## config.mk

```make
export PLATFORM = asap7
export DESIGN_NAME = stopwatch_controller
export DESIGN_NICKNAME = d
export VERILOG_FILES = /design/src/rtl/stopwatch_pkg.sv /design/src/rtl/button_debouncer.sv /design/src/rtl/stopwatch_controller.sv
export SDC_FILE = /design/constraint.sdc
export NUM_CORES = 1
export LEC_CHECK = 0
export ABC_CLOCK_PERIOD_IN_PS = 210
export BUFFER_PORTS_ARGS = -buffer_cell BUFx2_ASAP7_75t_R
export CAP_MARGIN = 20
export CELL_PAD_IN_SITES_DETAIL_PLACEMENT = 1
export CELL_PAD_IN_SITES_GLOBAL_PLACEMENT = 2
export CORE_MARGIN = 1
export CORE_UTILIZATION = 30
export CORNER = BC
export CTS_CLUSTER_SIZE = 12
export DETAILED_ROUTE_END_ITERATION = 6
export GPL_TIMING_DRIVEN = 0
export PLACE_DENSITY_LB_ADDON = 0.08
export SYNTH_ARGS = -nofsm -noshare
export SYNTH_HDL_FRONTEND = slang
export SYNTH_SLANG_ARGS = --single-unit
```

## constraint.sdc

```tcl
# times in ps, capacitances in fF
create_clock -name clock -period 210 [get_ports clock]
set_input_delay 42 -clock clock [delete_from_list [all_inputs] [get_ports clock]]
set_output_delay 42 -clock clock [all_outputs]
set_load 5 [all_outputs]
```

## src/rtl/stopwatch_pkg.sv

```systemverilog
// Shared types and constants for the stopwatch front-panel controller.
// The state encodings are visible on the status LEDs, so they are fixed.
package stopwatch_pkg;

    typedef enum logic [1:0] {
        ST_IDLE     = 2'b00,
        ST_RUNNING  = 2'b01,
        ST_PAUSED   = 2'b10,
        ST_LAP_HOLD = 2'b11
    } stopwatch_state_t;

    localparam int CTRL_ENABLE_BIT = 0;
    localparam int CTRL_CLEAR_BIT  = 1;

endpackage

```

## src/rtl/button_debouncer.sv

```systemverilog
// Synchronises a raw push-button, debounces it, and emits a one-cycle press
// pulse on each debounced rising edge. Releases produce no event.
module button_debouncer #(
    parameter int DEBOUNCE_CYCLES = 4
) (
    input  logic clock,
    input  logic reset_n,
    input  logic button,
    output logic level,
    output logic press
);

    localparam int CW = $clog2(DEBOUNCE_CYCLES + 1);
    localparam logic [CW-1:0] CNT_LAST = CW'(DEBOUNCE_CYCLES - 1);

    logic          sync1_q, sync2_q;
    logic          stable_q, stable_prev_q;
    logic          press_q;
    logic [CW-1:0] cnt_q;

    always_ff @(posedge clock) begin
        if (!reset_n) begin
            sync1_q       <= 1'b0;
            sync2_q       <= 1'b0;
            stable_q      <= 1'b0;
            stable_prev_q <= 1'b0;
            press_q       <= 1'b0;
            cnt_q         <= '0;
        end else begin
            sync1_q       <= button;
            sync2_q       <= sync1_q;
            stable_prev_q <= stable_q;
            press_q       <= stable_q & ~stable_prev_q;
            // The DEBOUNCE_CYCLES-th consecutive differing sample flips the level.
            if (sync2_q == stable_q) begin
                cnt_q <= '0;
            end else if (cnt_q == CNT_LAST) begin
                stable_q <= sync2_q;
                cnt_q    <= '0;
            end else begin
                cnt_q <= cnt_q + 1'b1;
            end
        end
    end

    assign level = stable_q;
    assign press = press_q;

endmodule

```

## src/rtl/stopwatch_controller.sv

```systemverilog
// Stopwatch front panel: two debounced buttons drive the run/pause/lap/clear
// state machine that controls the millisecond timer and the display source.
module stopwatch_controller
    import stopwatch_pkg::*;
#(
    parameter int CLOCK_FREQUENCY = 50000000,
    parameter int DEBOUNCE_MS     = 10
) (
    input  logic        clock,
    input  logic        reset_n,
    input  logic        button_start_stop,
    input  logic        button_lap_reset,
    input  logic [31:0] millisec_counter,
    output logic [7:0]  control_register,
    output logic [31:0] lap_time,
    output logic        lap_valid,
    output logic [31:0] display_value,
    output logic [1:0]  state
);

    localparam int DEBOUNCE_CYCLES = (CLOCK_FREQUENCY / 1000) * DEBOUNCE_MS;

    logic             ss_press, lr_press;
    logic [1:0]       levels_unused;
    stopwatch_state_t state_q, state_d;
    logic             clear_q, clear_d;
    logic [31:0]      lap_q, lap_d;
    logic             lap_valid_q, lap_valid_d;

    button_debouncer #(.DEBOUNCE_CYCLES(DEBOUNCE_CYCLES)) u_db_ss (
        .clock   (clock),
        .reset_n (reset_n),
        .button  (button_start_stop),
        .level   (levels_unused[0]),
        .press   (ss_press)
    );

    button_debouncer #(.DEBOUNCE_CYCLES(DEBOUNCE_CYCLES)) u_db_lr (
        .clock   (clock),
        .reset_n (reset_n),
        .button  (button_lap_reset),
        .level   (levels_unused[1]),
        .press   (lr_press)
    );

    // Start/stop is checked first in every state, so it wins over lap/reset.
    always_comb begin
        state_d     = state_q;
        clear_d     = 1'b0;
        lap_d       = lap_q;
        lap_valid_d = 1'b0;
        case (state_q)
            ST_IDLE: begin
                if (ss_press)      state_d = ST_RUNNING;
                else if (lr_press) clear_d = 1'b1;
            end
            ST_RUNNING: begin
                if (ss_press) begin
                    state_d = ST_PAUSED;
                end else if (lr_press) begin
                    state_d     = ST_LAP_HOLD;
                    lap_d       = millisec_counter;
                    lap_valid_d = 1'b1;
                end
            end
            ST_LAP_HOLD: begin
                if (ss_press)      state_d = ST_PAUSED;
                else if (lr_press) state_d = ST_RUNNING;
            end
            ST_PAUSED: begin
                if (ss_press) begin
                    state_d = ST_RUNNING;
                end else if (lr_press) begin
                    state_d = ST_IDLE;
                    clear_d = 1'b1;
                end
            end
            default: state_d = ST_IDLE;
        endcase
    end

    // Clear is held asserted during reset so the timer starts from zero.
    always_ff @(posedge clock) begin
        if (!reset_n) begin
            state_q     <= ST_IDLE;
            clear_q     <= 1'b1;
            lap_q       <= '0;
            lap_valid_q <= 1'b0;
        end else begin
            state_q     <= state_d;
            clear_q     <= clear_d;
            lap_q       <= lap_d;
            lap_valid_q <= lap_valid_d;
        end
    end

    always_comb begin
        control_register                  = '0;
        control_register[CTRL_ENABLE_BIT] = (state_q == ST_RUNNING) || (state_q == ST_LAP_HOLD);
        control_register[CTRL_CLEAR_BIT]  = clear_q;
    end

    assign lap_time      = lap_q;
    assign lap_valid     = lap_valid_q;
    assign display_value = (state_q == ST_LAP_HOLD) ? lap_q : millisec_counter;
    assign state         = state_q;

endmodule

```

# Word level (Yosys, flattened, before mapping)
# Index checks and enable logic that the tools add are counted.
# op_classes
n_addsub	2
mul	0
div	0
magnitude_cmp	0
n_eq_ne	11
n_shift	0
muxes	12
bitwise_logic	8
reduce_logical	10
# op_table
cell	n
adder 19 x 1 -> 19 bit, second input constant	2
equality test 19 bit, second input constant	2
two-way mux 32 bit	1
two-way mux 2 bit	7
!= test 3 x 1 -> 1 bit, second input constant	3
one-hot mux 2 bit (4 select lines)	1
inverter 1 bit	6
AND reduction 2 bit	3
OR reduction 3 bit	2
equality test 2 bit, second input constant	2
AND reduction 4 bit	1
two-way mux 1 bit	3
AND reduction 3 bit	1
bitwise AND 1 bit	2
equality test 1 bit	2
equality test 2 x 1 -> 1 bit, second input constant	1
zero test 2 bit	1
!= test 2 x 1 -> 1 bit, second input constant	1
OR reduction 2 bit	1
logical OR 1 bit	1
# totals
regBits	84
latchBits	0
mem_bits_rw	0
romBits	0
output_inout_bits	75
n_memories	0

# Logic depth before layout (Yosys ltp)
# Gate-level depths: netlist of the first run.
# logic_depth
ltp_word	3
ltp_mapped	6

# Modules after synthesis
# Synthesis of the first run repeated with hierarchy kept, for this count alone.
# hier_totals
cells_unflattened	457
hier_area_um2	58.641
# modules_own_cells
module	n_inst	cells_each	area_per_inst_um2	seq_area_each_um2
stopwatch_controller	1	251	29.860	10.498
button_debouncer	2	103	14.390	6.998

# Least setup slack after synthesis of the first run
# No wires, ideal clock.
# synth_timing
path_kind	register to register
start	register u_db_ss.cnt_q[0]
end	register u_db_ss.cnt_q[16]
setup_time_ps	15.2
arrival_ps	198.8
setup_slack_ps	-4.0
path_stages_with_launch	7
n_path_buf	1
period_less_slack_ps	214.0
cell_sequence	DFFHQNx1 > OR5x1 > BUFx3 > OR4x2 > OR5x1 > NAND2x1 > AND3x2
# synth_between
elab_chain_cells	2
elab_cells_between_ends	3
# synth_lines
element	line_no	text
start, declared	button_debouncer.sv:19	logic [CW-1:0] cnt_q;
start signal, assigned	button_debouncer.sv:41	cnt_q <= cnt_q + 1'b1;
branches (longest 2 deep; another with adder 19 x 1 -> 19 bit)	n/a	
# Parallel ways; which one is timed is not known.
# A chain may end at the register's enable or synchronous reset.

# Worst setup path after layout of the first run
# layout_timing
start	register state_q[0] (netlist: state[0])
end	output port display_value[1]
# layout_between
elab_chain_cells	2
# layout_lines
element	line_no	text
start, declared	stopwatch_controller.sv:25	stopwatch_state_t state_q, state_d;
start signal, assigned	stopwatch_controller.sv:90	state_q <= state_d;
equality test 2 bit	stopwatch_controller.sv:105	assign display_value = (state_q == ST_LAP_HOLD) ? lap_q : millisec_counter;
two-way mux 32 bit	stopwatch_controller.sv:105	
end, declared	stopwatch_controller.sv:17	output logic [31:0] display_value,
# Every way passes these cells.

==> results by group, run 1 <==
Status
  – Outcome: complete, but fails checks
  – Failing checks: negative setup slack

Timing
  – Slew Viols, Final: 0
  – Highest Clock Rate: 4501 MHz
  – RSZ-0062 raised after global routing: true
  – Fin crit period: approximately 220 ps
  – Final Hold Vio Count: 0
  – Setup violators final: 32
  – Worst Tran Pin Value: about 47 ps
  – Final period util: 1.058
  – Setup TNS: -346.2 ps
  – Clk_skew: 3.104 ps
  – Rel. slew slack: 0.8539
  – Final worst setup slack: -12.18 ps

Cells and area
  – Final cell area excluding filler cells: between 70 and 80 um2
  – Nets: 616
  – Area grow syn2layout: 28.03%
  – Share of cells above drive strength 1: 0.4154
  – Final core utilization: 0.3893
  – Antenna Cells: 0

Setup path
  – CP required: 168 ps
  – Worst setup SP type: register
  – Crit Path Category: reg -> out
  – Endpoint type of the worst setup path: output pin
  – Worst Path Buf+Inv: 2
  – Worst EP arrival: between 150 and 200 ps
  – Top delay family on crit path: flip-flops
  – RR Startpoint: u_db_ss.cnt_q[3]$_SDFF_PP0_
  – Critical path cell sequence: OR2x6 > BUFx3 > NOR2x1 > AO21x1 > BUFx2
  – Largest fanout on the critical path: 7
  – Launch point of the worst path: state[0]$_SDFFE_PN0P_
  – Slowest CP cell: DFFHQNx1
  – Slowest Stage Delay on Critical Path: about 43 ps

Global routing
  – Total grt overflow: 0
  – Vias in the first global route: between 4k and 5k
  – GRT Util Overall: 0.06374
  – Largest net degree at the start of global routing: 14
  – First-pass GRT wire length: just over 2000 um

Placed design
  – Cell area after placement: approximately 67 um2
  – DP Worst Slack: -9.613 ps
  – Dpl hpwl: about 950 um
  – GPL Wtd Cong: approximately 0.55
  – Port Buffer Count: roughly 100

Drt
  – DR iter-0 viols: 50
  – Final Routed Wirelength: 1273 um
  – Routed length on M4: around 80 um
  – Drt wl/cell: between 1.5 and 2 um
  – M3 WL: approximately 580 um
  – DR vias/cell: 6.038
  – First-pass DRT Iterations: 3
  – # DRC: 0
  – Vias: 4136
  – ANT nets after route: 0
  – Wl on M2: 539 um

Die
  – Die H: roughly 16 um
  – Die X-Extent: about 16 um
  – Rows: 50
  – Initial core utilization: 0.3040
  – Die footprint: ~240 um2
  – IO Pins: approximately 110
  – CORE AREA: ~180 um2

Synthesis
  – Synth area leader: DFFHQNx1
  – Mapped cell area: 55.86 um2
  – Cell with the most instances after synthesis: DFFHQNx1
  – Main flop type after synthesis: DFFHQNx1
  – Top post-synthesis cells by area: DFFHQNx1, NAND2x1, OA211x2
  – Register area share after synthesis: 0.4385
  – Synth warn: 1
  – Synth Area per Inst: approximately 0.13 um2
  – Top-area cell type share of the netlist area: 0.4385
  – Async SR Flop Fraction: 0
  – Post-synthesis cell count: 444
  – Distinct cells, synth: 28
  – Synth top cells by count: DFFHQNx1, NAND2x1, INVx1
  – Flops & latches, synth: 84

Clock network
  – Num CTS Buffers: 9
  – Root Buffer: BUFx4
  – H-Tree Level Count: 3
  – TritonCTS clock tree: done
  – # clock sinks: 84
  – Post-CTS Hold Buffers: 0
  – CTS Buffer Depth: 2
  – Clock latency at the later pin of the worst-skew pair: approximately 48 ps
  – Clock transition at path regs: a little under 20 ps

Power
  – Leakage power: 47.01 nW
  – Pwr Density: around 17000 nW/um2
  – Worst IR Drop VDD: between 6 and 7 mV

Hold path
  – HP Class: in -> reg
  – Min-Delay Startpoint: button_start_stop

Job
  – Max cap viols: 0
==> per-layer routing <==
metal / vias to the layer above / track usage / share of wire
M7: - / 0 / 0
M6: 0 / 0 / 0
M5: 0 / 0.02662 / 0.058
M4: 71 / 0.02029 / 0.063
M3: 179 / 0.1256 / 0.45
M2: 2160 / 0.1389 / 0.42
M1: 1726 / - / -
==> cell families (layout without fill, tap and decap cells) <==
group,count (synthesis),in the layout,share of synthesized area
DFF,84,84,0.4385
AOI/OAI and AO/OA,75,75,0.1383
other,1,6,0.0007831
buffers and inverters,82,218,0.08014
and+or+nand+nor,191,191,0.3101
xor gates and xnor gates,11,11,0.03211
==> placed cells by master (no fill, tap or decap), drive strengths merged <==
cell	instances
OR4	10
BUF	166
OR5	7
AO21	35
INV	52
AND3	37
NAND2	57
NAND3	1
NOR2	33
OAI21	6
AND5	1
XOR2	8
AOI21	1
DFFHQN	84
OA211	33
TIELO	6
OR3	16
XNOR2	3
OR2	9
AND4	3
AND2	17
==> state kept, by name (all words and copies together), names as in the netlist <==
register and count:
u_db_ss.sync1_q 1, u_db_lr.sync1_q 1, u_db_ss.stable_prev_q 1, u_db_lr.sync2_q 1, u_db_ss.level 1, clear_q 1, state 2, u_db_ss.sync2_q 1
u_db_ss.press 1, u_db_ss.cnt_q 19, lap_valid 1, u_db_lr.stable_prev_q 1, lap_time 32, u_db_lr.level 1, u_db_lr.cnt_q 19, u_db_lr.press 1
==> worst register-to-register path: stages, from the launching register on <==
cell      delay [ps]
DFFHQNx1          41
OR5x1             34
BUFx3             17
OR4x2             39
OR3x1             27
XOR2x2            26
AND2x2            14
==> power by group <==
group	switching (mW)	leakage, nW	total [mW]	internal (mW)
Sequential	0.00125	13.9	0.602	0.601
Clock	0.215	2.09	0.510	0.295
Combinational	0.0494	31.0	0.0902	0.0408
Total	0.265	47.0	1.20	0.937
==> through the flow <==
stage	total power, mW	std cells	hold slack, ps
CTS	1.212	676	1.908
global placement	0.7130	653	33.36
detailed placement	0.7132	653	33.75
finish	1.202	685	3.755
floorplan	0.6765	449	33.09
global route	1.230	685	0.3576
==> cell type report <==
class	count	area, um2
fill	1174	112.2
multi-input combinational	277	26.96
sequential	84	24.52
timing repair buffer	121	9.375
tap	100	2.916
buffer	29	2.785
clock buffer	16	2.406
inverter	52	2.289
tie	6	0.2624
==> what timing repair did <==
action / 4_1_cts / 5_1_grt
setup endpoints to repair: 37 / 43
pin swaps: 2 / 5
setup buffers: 8 / 9
resized for setup: 38 / 7
==> final timing paths <==
path	end	slack, ps	cells past startpoint
worst max-delay path	display_value[1]	-12	5
worst min-delay path	u_db_ss.sync1_q$_SDFF_PN0_	4	2
worst max register to register	u_db_ss.cnt_q[18]$_SDFF_PP0_	6	6
worst min register to register	u_db_lr.press$_SDFF_PN0_	34	1
(Power assumes the default switching activity.)
==> run 2, diff against run 1 <==
Settings changed: ABC_AREA set to 1, CORE_UTILIZATION 30 to 31.
==> run 2 against run 1 <==
The flow still finishes with violations (negative setup slack). Design area is 15% higher. Clock power is 2% lower. Sequential power barely moved. First-iteration DRC count is 88% higher. Via count grew 12%. Synthesized cell count increased by 22%. Combinational power increased by 4.7%. Die area rose by 13%. Worst hold slack improved by 0.93 ps. Maximum frequency shrank 4.5%. Global-route usage increased by 0.16 points. Synthesized area grew 19%. Highest routed layer unchanged.
==> results by group, run 2 <==
Status
  – Outcome: complete, but fails checks
  – Failing checks: negative setup slack

Synthesis
  – Synth warn: 1 (unchanged)
  – Synth Area per Inst: 0.1225 um2 (-2.7%)
  – Post-synthesis cell count: 543 (+22%)
  – Async SR Flop Fraction: 0 (unchanged)
  – Top-area cell type share of the netlist area: 0.3683 (-0.07019)
  – Main flop type after synthesis: DFFHQNx1
  – Flops & latches, synth: 84 (unchanged)
  – Mapped cell area: 66.50 um2 (+19%)
  – Top post-synthesis cells by area: DFFHQNx1, NOR2x1, NAND2x1
  – Synth top cells by count: NOR2x1, DFFHQNx1, INVx1
  – Cell with the most instances after synthesis: NOR2x1
  – Distinct cells, synth: 27 (-3.6%)
  – Register area share after synthesis: 0.3683 (-0.07019)
  – Synth area leader: DFFHQNx1

Setup path
  – Endpoint type of the worst setup path: output pin
  – Worst setup SP type: register
  – Largest fanout on the critical path: 6 (-1)
  – CP required: 168 ps (about the same)
  – Worst EP arrival: 191 ps (+11 ps)
  – Crit Path Category: reg -> out

Die
  – Initial core utilization: 0.3187 (+0.01468)
  – Rows: 53 (+6.0%)
  – CORE AREA: 208.6 um2 (+14%)
  – IO Pins: 111 (unchanged)
  – Die H: 16.65 um (+6.4%)
  – Die X-Extent: 16.65 um (+6.4%)
  – Die footprint: 277.1 um2 (+13%)

Cells and area
  – Commonest non-fill, non-tap cell in the layout: BUFx2
  – Leading cell types in the layout, fill and taps excluded: BUFx2, NOR2x1, DFFHQNx1, INVx1, NAND2x1
  – Nets: 709 (+15%)
  – Final core utilization: 0.3927 (+0.003446)
  – Share of cells above drive strength 1: 0.3643 (-0.05108)
  – Max FFs per register: 32 (unchanged)
  – Antenna Cells: 0 (unchanged)
  – # fillers: 1349 (+15%)
  – Area grow syn2layout: 23.22%

Clock network
  – Root Buffer: BUFx4
  – Clock transition at path regs: 22 ps (+2 ps)
  – Clock latency at the later pin of the worst-skew pair: 49 ps (about the same)
  – H-Tree Level Count: 3 (unchanged)
  – # clock sinks: 84 (unchanged)
  – Num CTS Buffers: 9 (unchanged)
  – TritonCTS clock tree: done
  – CTS Buffer Depth: 2 (unchanged)

Power
  – P_int: 897.7 uW (-4.2%)
  – Leakage power: 50.46 nW (+7.3%)
  – Switching Share: 0.2506 (+0.02995)
  – Combinational power share: 0.079 (+0.004)
  – Sequential power share: 0.502 (about the same)
  – NetSw: 300.2 uW (+13%)
  – Worst IR Drop VDD: 3.599 mV (-45%)
  – Clock power frac: 0.419 (-0.005)
  – Pwr Density: 14620 nW/um2 (-13%)
  – Overall Power: 1.198 mW (-0.35%)

Timing
  – RSZ-0062 raised after global routing: true
  – Worst Tran Pin Value: 52.07 ps (+5.303 ps)
  – Final worst setup slack: -22.72 ps (-10.53 ps)
  – Final period util: 1.108 (+0.05016)
  – Rel. slew slack: 0.8373 (-0.01657)
  – Fin crit period: 232.7 ps (+10.53 ps)
  – Clk_skew: 3.317 ps (+0.2126 ps)
  – Slew Viols, Final: 0 (unchanged)
  – Final Hold Vio Count: 0 (unchanged)
  – Highest Clock Rate: 4297 MHz (-4.5%)
  – Setup violators final: 32 (unchanged)

Global routing
  – Total grt overflow: 0 (unchanged)
  – First-pass GRT wire length: 2352 um (+16%)
  – Vias in the first global route: 4717 (+9.9%)
  – Largest net degree at the start of global routing: 16 (+2)
  – GRT Util Overall: 0.06531 (+0.001574)

Placed design
  – Port Buffer Count: 104 (unchanged)
  – GPL Wtd Cong: 0.5169 (-5.8%)
  – Dpl hpwl: 1118 um (+18%)

Drt
  – First-pass DRT Iterations: 3 (unchanged)
  – DR iter-0 viols: 94 (+88%)
  – Drt wl/cell: 1.861 um (+0.14%)
  – Final Routed Wirelength: 1459 um (+15%)
  – Vias: 4645 (+12%)
  – ANT nets after route: 0 (unchanged)
  – # DRC: 0 (unchanged)
  – DR vias/cell: 5.925 (-1.9%)

Hold path
  – HP Class: in -> reg

Job
  – Max cap viols: 0 (unchanged)
-- run 2: changes by cell type in the layout (fill, tap and decap cells not counted), moves of 11 or more --
cell and change:
NAND2x1 +14, AND3x1 -23, NOR3x1 +14, OR3x1 -14, OAI21x1 +11, NAND3x1 +11, AOI21x1 +15, BUFx3 -16
NOR2x1 +53, INVx1 +22
-- run 2: cell families (layout without fill, tap and decap cells) --
kind of cell              count (synthesis)  after routing  share of synthesized area
and+or+nand+nor                         226            227                     0.3348
buffers and inverters                   110            239                    0.09209
xor gates and xnor gates                 12             12                    0.02894
DFF                                      84             84                     0.3683
AOI/OAI and AO/OA                       110            110                     0.1752
other                                     1              6                  0.0006578
-- run 2: through the flow --
| stage | instance area (um2) | std cells | setup TNS [ps] | setup WS, ps | hold WS [ps] |
|---|---|---|---|---|---|
| global placement | 77.46 | 758 | -61.37 | -4.943 | 33.15 |
| floorplan | 66.79 | 548 | 0 | 5.232 | 32.82 |
| CTS | 81.39 | 783 | -797.6 | -26.15 | 2.999 |
| finish | 81.94 | 784 | -680.7 | -22.72 | 4.684 |
| detailed placement | 77.46 | 758 | -93.24 | -5.264 | 33.63 |
| global route | 81.94 | 784 | -1004 | -33.19 | 2.043 |
-- run 2: final timing paths --
| path | startpoint | end | slack (ps) | cells after the start |
|---|---|---|---|---|
| worst max-delay path | state[0]$_SDFFE_PN0P_ | display_value[4] | -23 | 6 |
| worst min-delay path | button_lap_reset | u_db_lr.sync1_q$_SDFF_PN0_ | 5 | 2 |
| worst max register to register | u_db_lr.cnt_q[0]$_SDFF_PP0_ | u_db_lr.cnt_q[15]$_SDFF_PP0_ | 9 | 8 |
| worst min register to register | u_db_lr.sync1_q$_SDFF_PN0_ | u_db_lr.sync2_q$_SDFF_PN0_ | 31 | 1 |
-- run 2: per-layer routing --
metal	track usage	part of all wire	wire (um)	vias to the layer above
M2	0.1593	0.47	691	2466
M7	0	0	0	-
M6	0	0	0	0
M5	0.02408	0.036	52	0
M1	-	-	-	1965
M3	0.1233	0.46	668	150
M4	0.01275	0.032	46	64
-- run 2: critical path: stages (launching register included) --
cell and delay (ps):
DFFHQNx2 48, INVx3 12, NAND2x2 20, BUFx6f 19
NOR2x1 8, AO21x1 17, BUFx3 16
-- run 2: power groups by stage --
stage	clock network, mW	registers (mW)	logic [mW]
after CTS	0.510	0.601	0.0940
after detailed placement	0	0.626	0.0906
final	0.502	0.601	0.0944
after floorplan	0	0.626	0.0538
after global routing	0.530	0.601	0.0983
after global placement	0	0.626	0.0906
-- run 2: area by class of cell --
type	instances	area, um2	area share
Multi-Input combinational cell	349	36.33	0.4434
Buffer	33	2.974	0.03630
Clock buffer	12	1.910	0.02331
Sequential cell	84	24.52	0.2993
Clock inverter	4	0.4082	0.004982
Timing Repair Buffer	113	8.952	0.1093
Tie cell	6	0.2624	0.003203
Tap cell	106	3.091	0.03772
Inverter	77	3.485	0.04253
-- run 2: what timing repair did --
| item | CTS | global route |
|---|---|---|
| hold buffers | 1 | 0 |
| resized for setup | 40 | 16 |
| setup endpoints to repair | 38 | 40 |
| setup buffers | 4 | 1 |
| endpoints found under the hold margin | 1 | 0 |
| cloned | 4 | 0 |
| pin swaps | 2 | 0 |
==> run 3, diff against run 2 <==
Settings changed: CORE_UTILIZATION 31 to 32, CTS_BUF_LIST set to BUFx8_ASAP7_75t_R.
==> run 3 against run 2 <==
The run still ends with negative setup slack unresolved. Critical path depth stayed put. Highest routed layer unchanged. Worst setup slack better by 8.5 ps. Global-route usage is 0.094 points higher. Count of clock-buffer cells in the layout is 1 lower. Worst hold slack better by 7.7 ps. Final cell count is 0.26% lower. Non-clock buffer count is 2 lower. Largest power group unchanged. Die area is 2.8% lower. Core utilization is 0.41 points higher. Combinational power is 0.7% lower. Maximum frequency is 3.8% higher. Clock power is 6.6% lower.
==> results by group, run 3 (synthesis results as in run 2) <==
Drt
  – Wl on M2: 626 um (-9.4%)
  – Final Routed Wirelength: 1432 um (-1.9%)
  – Vias: 4697 (+1.1%)
  – DR vias/cell: 6.006 (+1.4%)
  – Drt wl/cell: 1.831 um (-1.6%)
  – DR iter-0 viols: 51 (-46%)
  – First-pass DRT Iterations: 3 (unchanged)
  – # DRC: 0 (unchanged)
  – Routed length on M4: 81 um (+76%)
  – ANT nets after route: 0 (unchanged)
  – M3 WL: 676 um (+1.2%)

Global routing
  – Vias in the first global route: 4776 (+1.3%)
  – Total grt overflow: 0 (unchanged)
  – GRT Util Overall: 0.06625 (+0.0009355)
  – First-pass GRT wire length: 2301 um (-2.2%)
  – Largest net degree at the start of global routing: 14 (-2)

Setup path
  – Slowest Stage Delay on Critical Path: 42 ps (-6 ps)
  – Largest fanout on the critical path: 5 (-1)
  – CP required: 168 ps (about the same)
  – Worst setup SP type: register
  – Slowest CP cell: DFFHQNx1
  – Worst EP arrival: 182 ps (-8 ps)
  – Crit Path Category: reg -> out
  – Endpoint type of the worst setup path: output pin
  – Critical path cell sequence: INVx2 > NAND2x2 > BUFx6f > NOR2x1 > AO21x1 > BUFx3

Clock network
  – # clock sinks: 84 (unchanged)
  – Root Buffer: BUFx8
  – H-Tree Level Count: 3 (unchanged)
  – Clock latency at the later pin of the worst-skew pair: 42 ps (-8 ps)
  – Num CTS Buffers: 9 (unchanged)
  – TritonCTS clock tree: done
  – Clock transition at path regs: 14 ps (-8 ps)
  – CTS Buffer Depth: 2 (unchanged)

Power
  – Pwr Density: 14330 nW/um2 (-2.0%)
  – Leakage power: 49.84 nW (-1.2%)
  – Worst IR Drop VDD: 4.051 mV (+13%)
  – Overall Power: 1.169 mW (-2.4%)

Die
  – Die X-Extent: 16.42 um (-1.4%)
  – IO Pins: 111 (unchanged)
  – Initial core utilization: 0.3235 (+0.004793)
  – Die H: 16.42 um (-1.4%)
  – Rows: 53 (unchanged)
  – Die footprint: 269.5 um2 (-2.8%)
  – CORE AREA: 205.5 um2 (-1.5%)

Timing
  – Clk_skew: 2.535 ps (-0.7824 ps)
  – Final period util: 1.068 (-0.04036)
  – RSZ-0062 raised after global routing: true
  – Highest Clock Rate: 4460 MHz (+3.8%)
  – Slew Viols, Final: 0 (unchanged)
  – Setup TNS: -400.7 ps (+280.0 ps)
  – Rel. slew slack: 0.8379 (about the same)
  – Worst Tran Pin Value: 51.87 ps (-0.1965 ps)
  – Final worst setup slack: -14.24 ps (+8.475 ps)
  – Final Hold Vio Count: 0 (unchanged)
  – Fin crit period: 224.2 ps (-8.476 ps)
  – Setup violators final: 32 (unchanged)

Cells and area
  – Leading cell types in the layout, fill and taps excluded: BUFx2, NOR2x1, DFFHQNx1, INVx1, NAND2x1
  – Final core utilization: 0.3969 (+0.004133)
  – Antenna Cells: 0 (unchanged)
  – Nets: 707 (-0.28%)
  – # fillers: 1311 (-2.8%)
  – Seq. cell area: 24.52 um2 (unchanged)
  – Multi-input logic area: 36.33 um2 (unchanged)
  – Max FFs per register: 32 (unchanged)
  – Commonest non-fill, non-tap cell in the layout: BUFx2
  – Share of cells above drive strength 1: 0.3609 (-0.003360)
  – Area grow syn2layout: 22.67%
  – Final cell area excluding filler cells: 81.58 um2 (-0.44%)

Status
  – Outcome: complete, but fails checks
  – Failing checks: negative setup slack

Job
  – Max cap viols: 0 (unchanged)

Hold path
  – HP Class: in -> reg

Placed design
  – DP Worst Slack: -5.139 ps (+0.1250 ps)
  – GPL Wtd Cong: 0.5272 (+2.0%)
  – Dpl hpwl: 1104 um (-1.2%)
  – Cell area after placement: 77.46 um2 (unchanged)
  – Port Buffer Count: 104 (unchanged)
run 3: final cells by class:
type / count / share of cell area
clock buffer: 11 / 0.02359
tap: 106 / 0.03789
tie: 6 / 0.003217
multi-input combinational: 349 / 0.4454
buffer: 33 / 0.03575
clock inverter: 5 / 0.003932
inverter: 77 / 0.04272
sequential: 84 / 0.3006
timing repair buffer: 111 / 0.1069
run 3: worst paths after layout:
check | startpoint | endpoint | slack, ps | cells after the start
setup / recovery | state[1]$_SDFFE_PN0P_ | display_value[18] | -14 | 6
setup reg to reg | u_db_lr.cnt_q[1]$_SDFF_PP0_ | u_db_lr.cnt_q[16]$_SDFF_PP0_ | 8 | 8
hold reg to reg | u_db_lr.sync1_q$_SDFF_PN0_ | u_db_lr.sync2_q$_SDFF_PN0_ | 33 | 1
hold / removal | button_lap_reset | u_db_lr.sync1_q$_SDFF_PN0_ | 12 | 2
run 3: where the power goes:
group	switching (mW)	internal, mW
combinational	0.0519	0.0418
clock	0.224	0.246
sequential	0.00147	0.605
run 3: layer usage:
metal,GRT usage,vias to the layer above,part of all wire
M7,0,-,0
M6,0,0,0
M5,0.02252,0,0.034
M4,0.01432,64,0.057
M3,0.1316,171,0.47
M2,0.1543,2501,0.44
M1,-,1961,-
run 3: stage by stage:
step | std cells | hold WS [ps]
6_report | 782 | 12.34
5_1_grt | 782 | 10.20
4_1_cts | 782 | 10.98
3_5_place_dp | 758 | 33.42
3_3_place_gp | 758 | 32.92
2_1_floorplan | 548 | 32.82
run 3: critical path: cells and delay by family (launching register included):
| family | cells | cell delay [ps] |
|---|---|---|
| flops | 1 | 42 |
| buf+inv | 3 | 50 |
| simple gates | 2 | 28 |
| compound gates | 1 | 17 |
run 3: what timing repair did:
action,CTS,global route
pin swaps,3,1
setup endpoints to repair,37,40
gates cloned,4,0
setup buffers,4,0
gates resized for setup,45,5
hold buffers,0,0
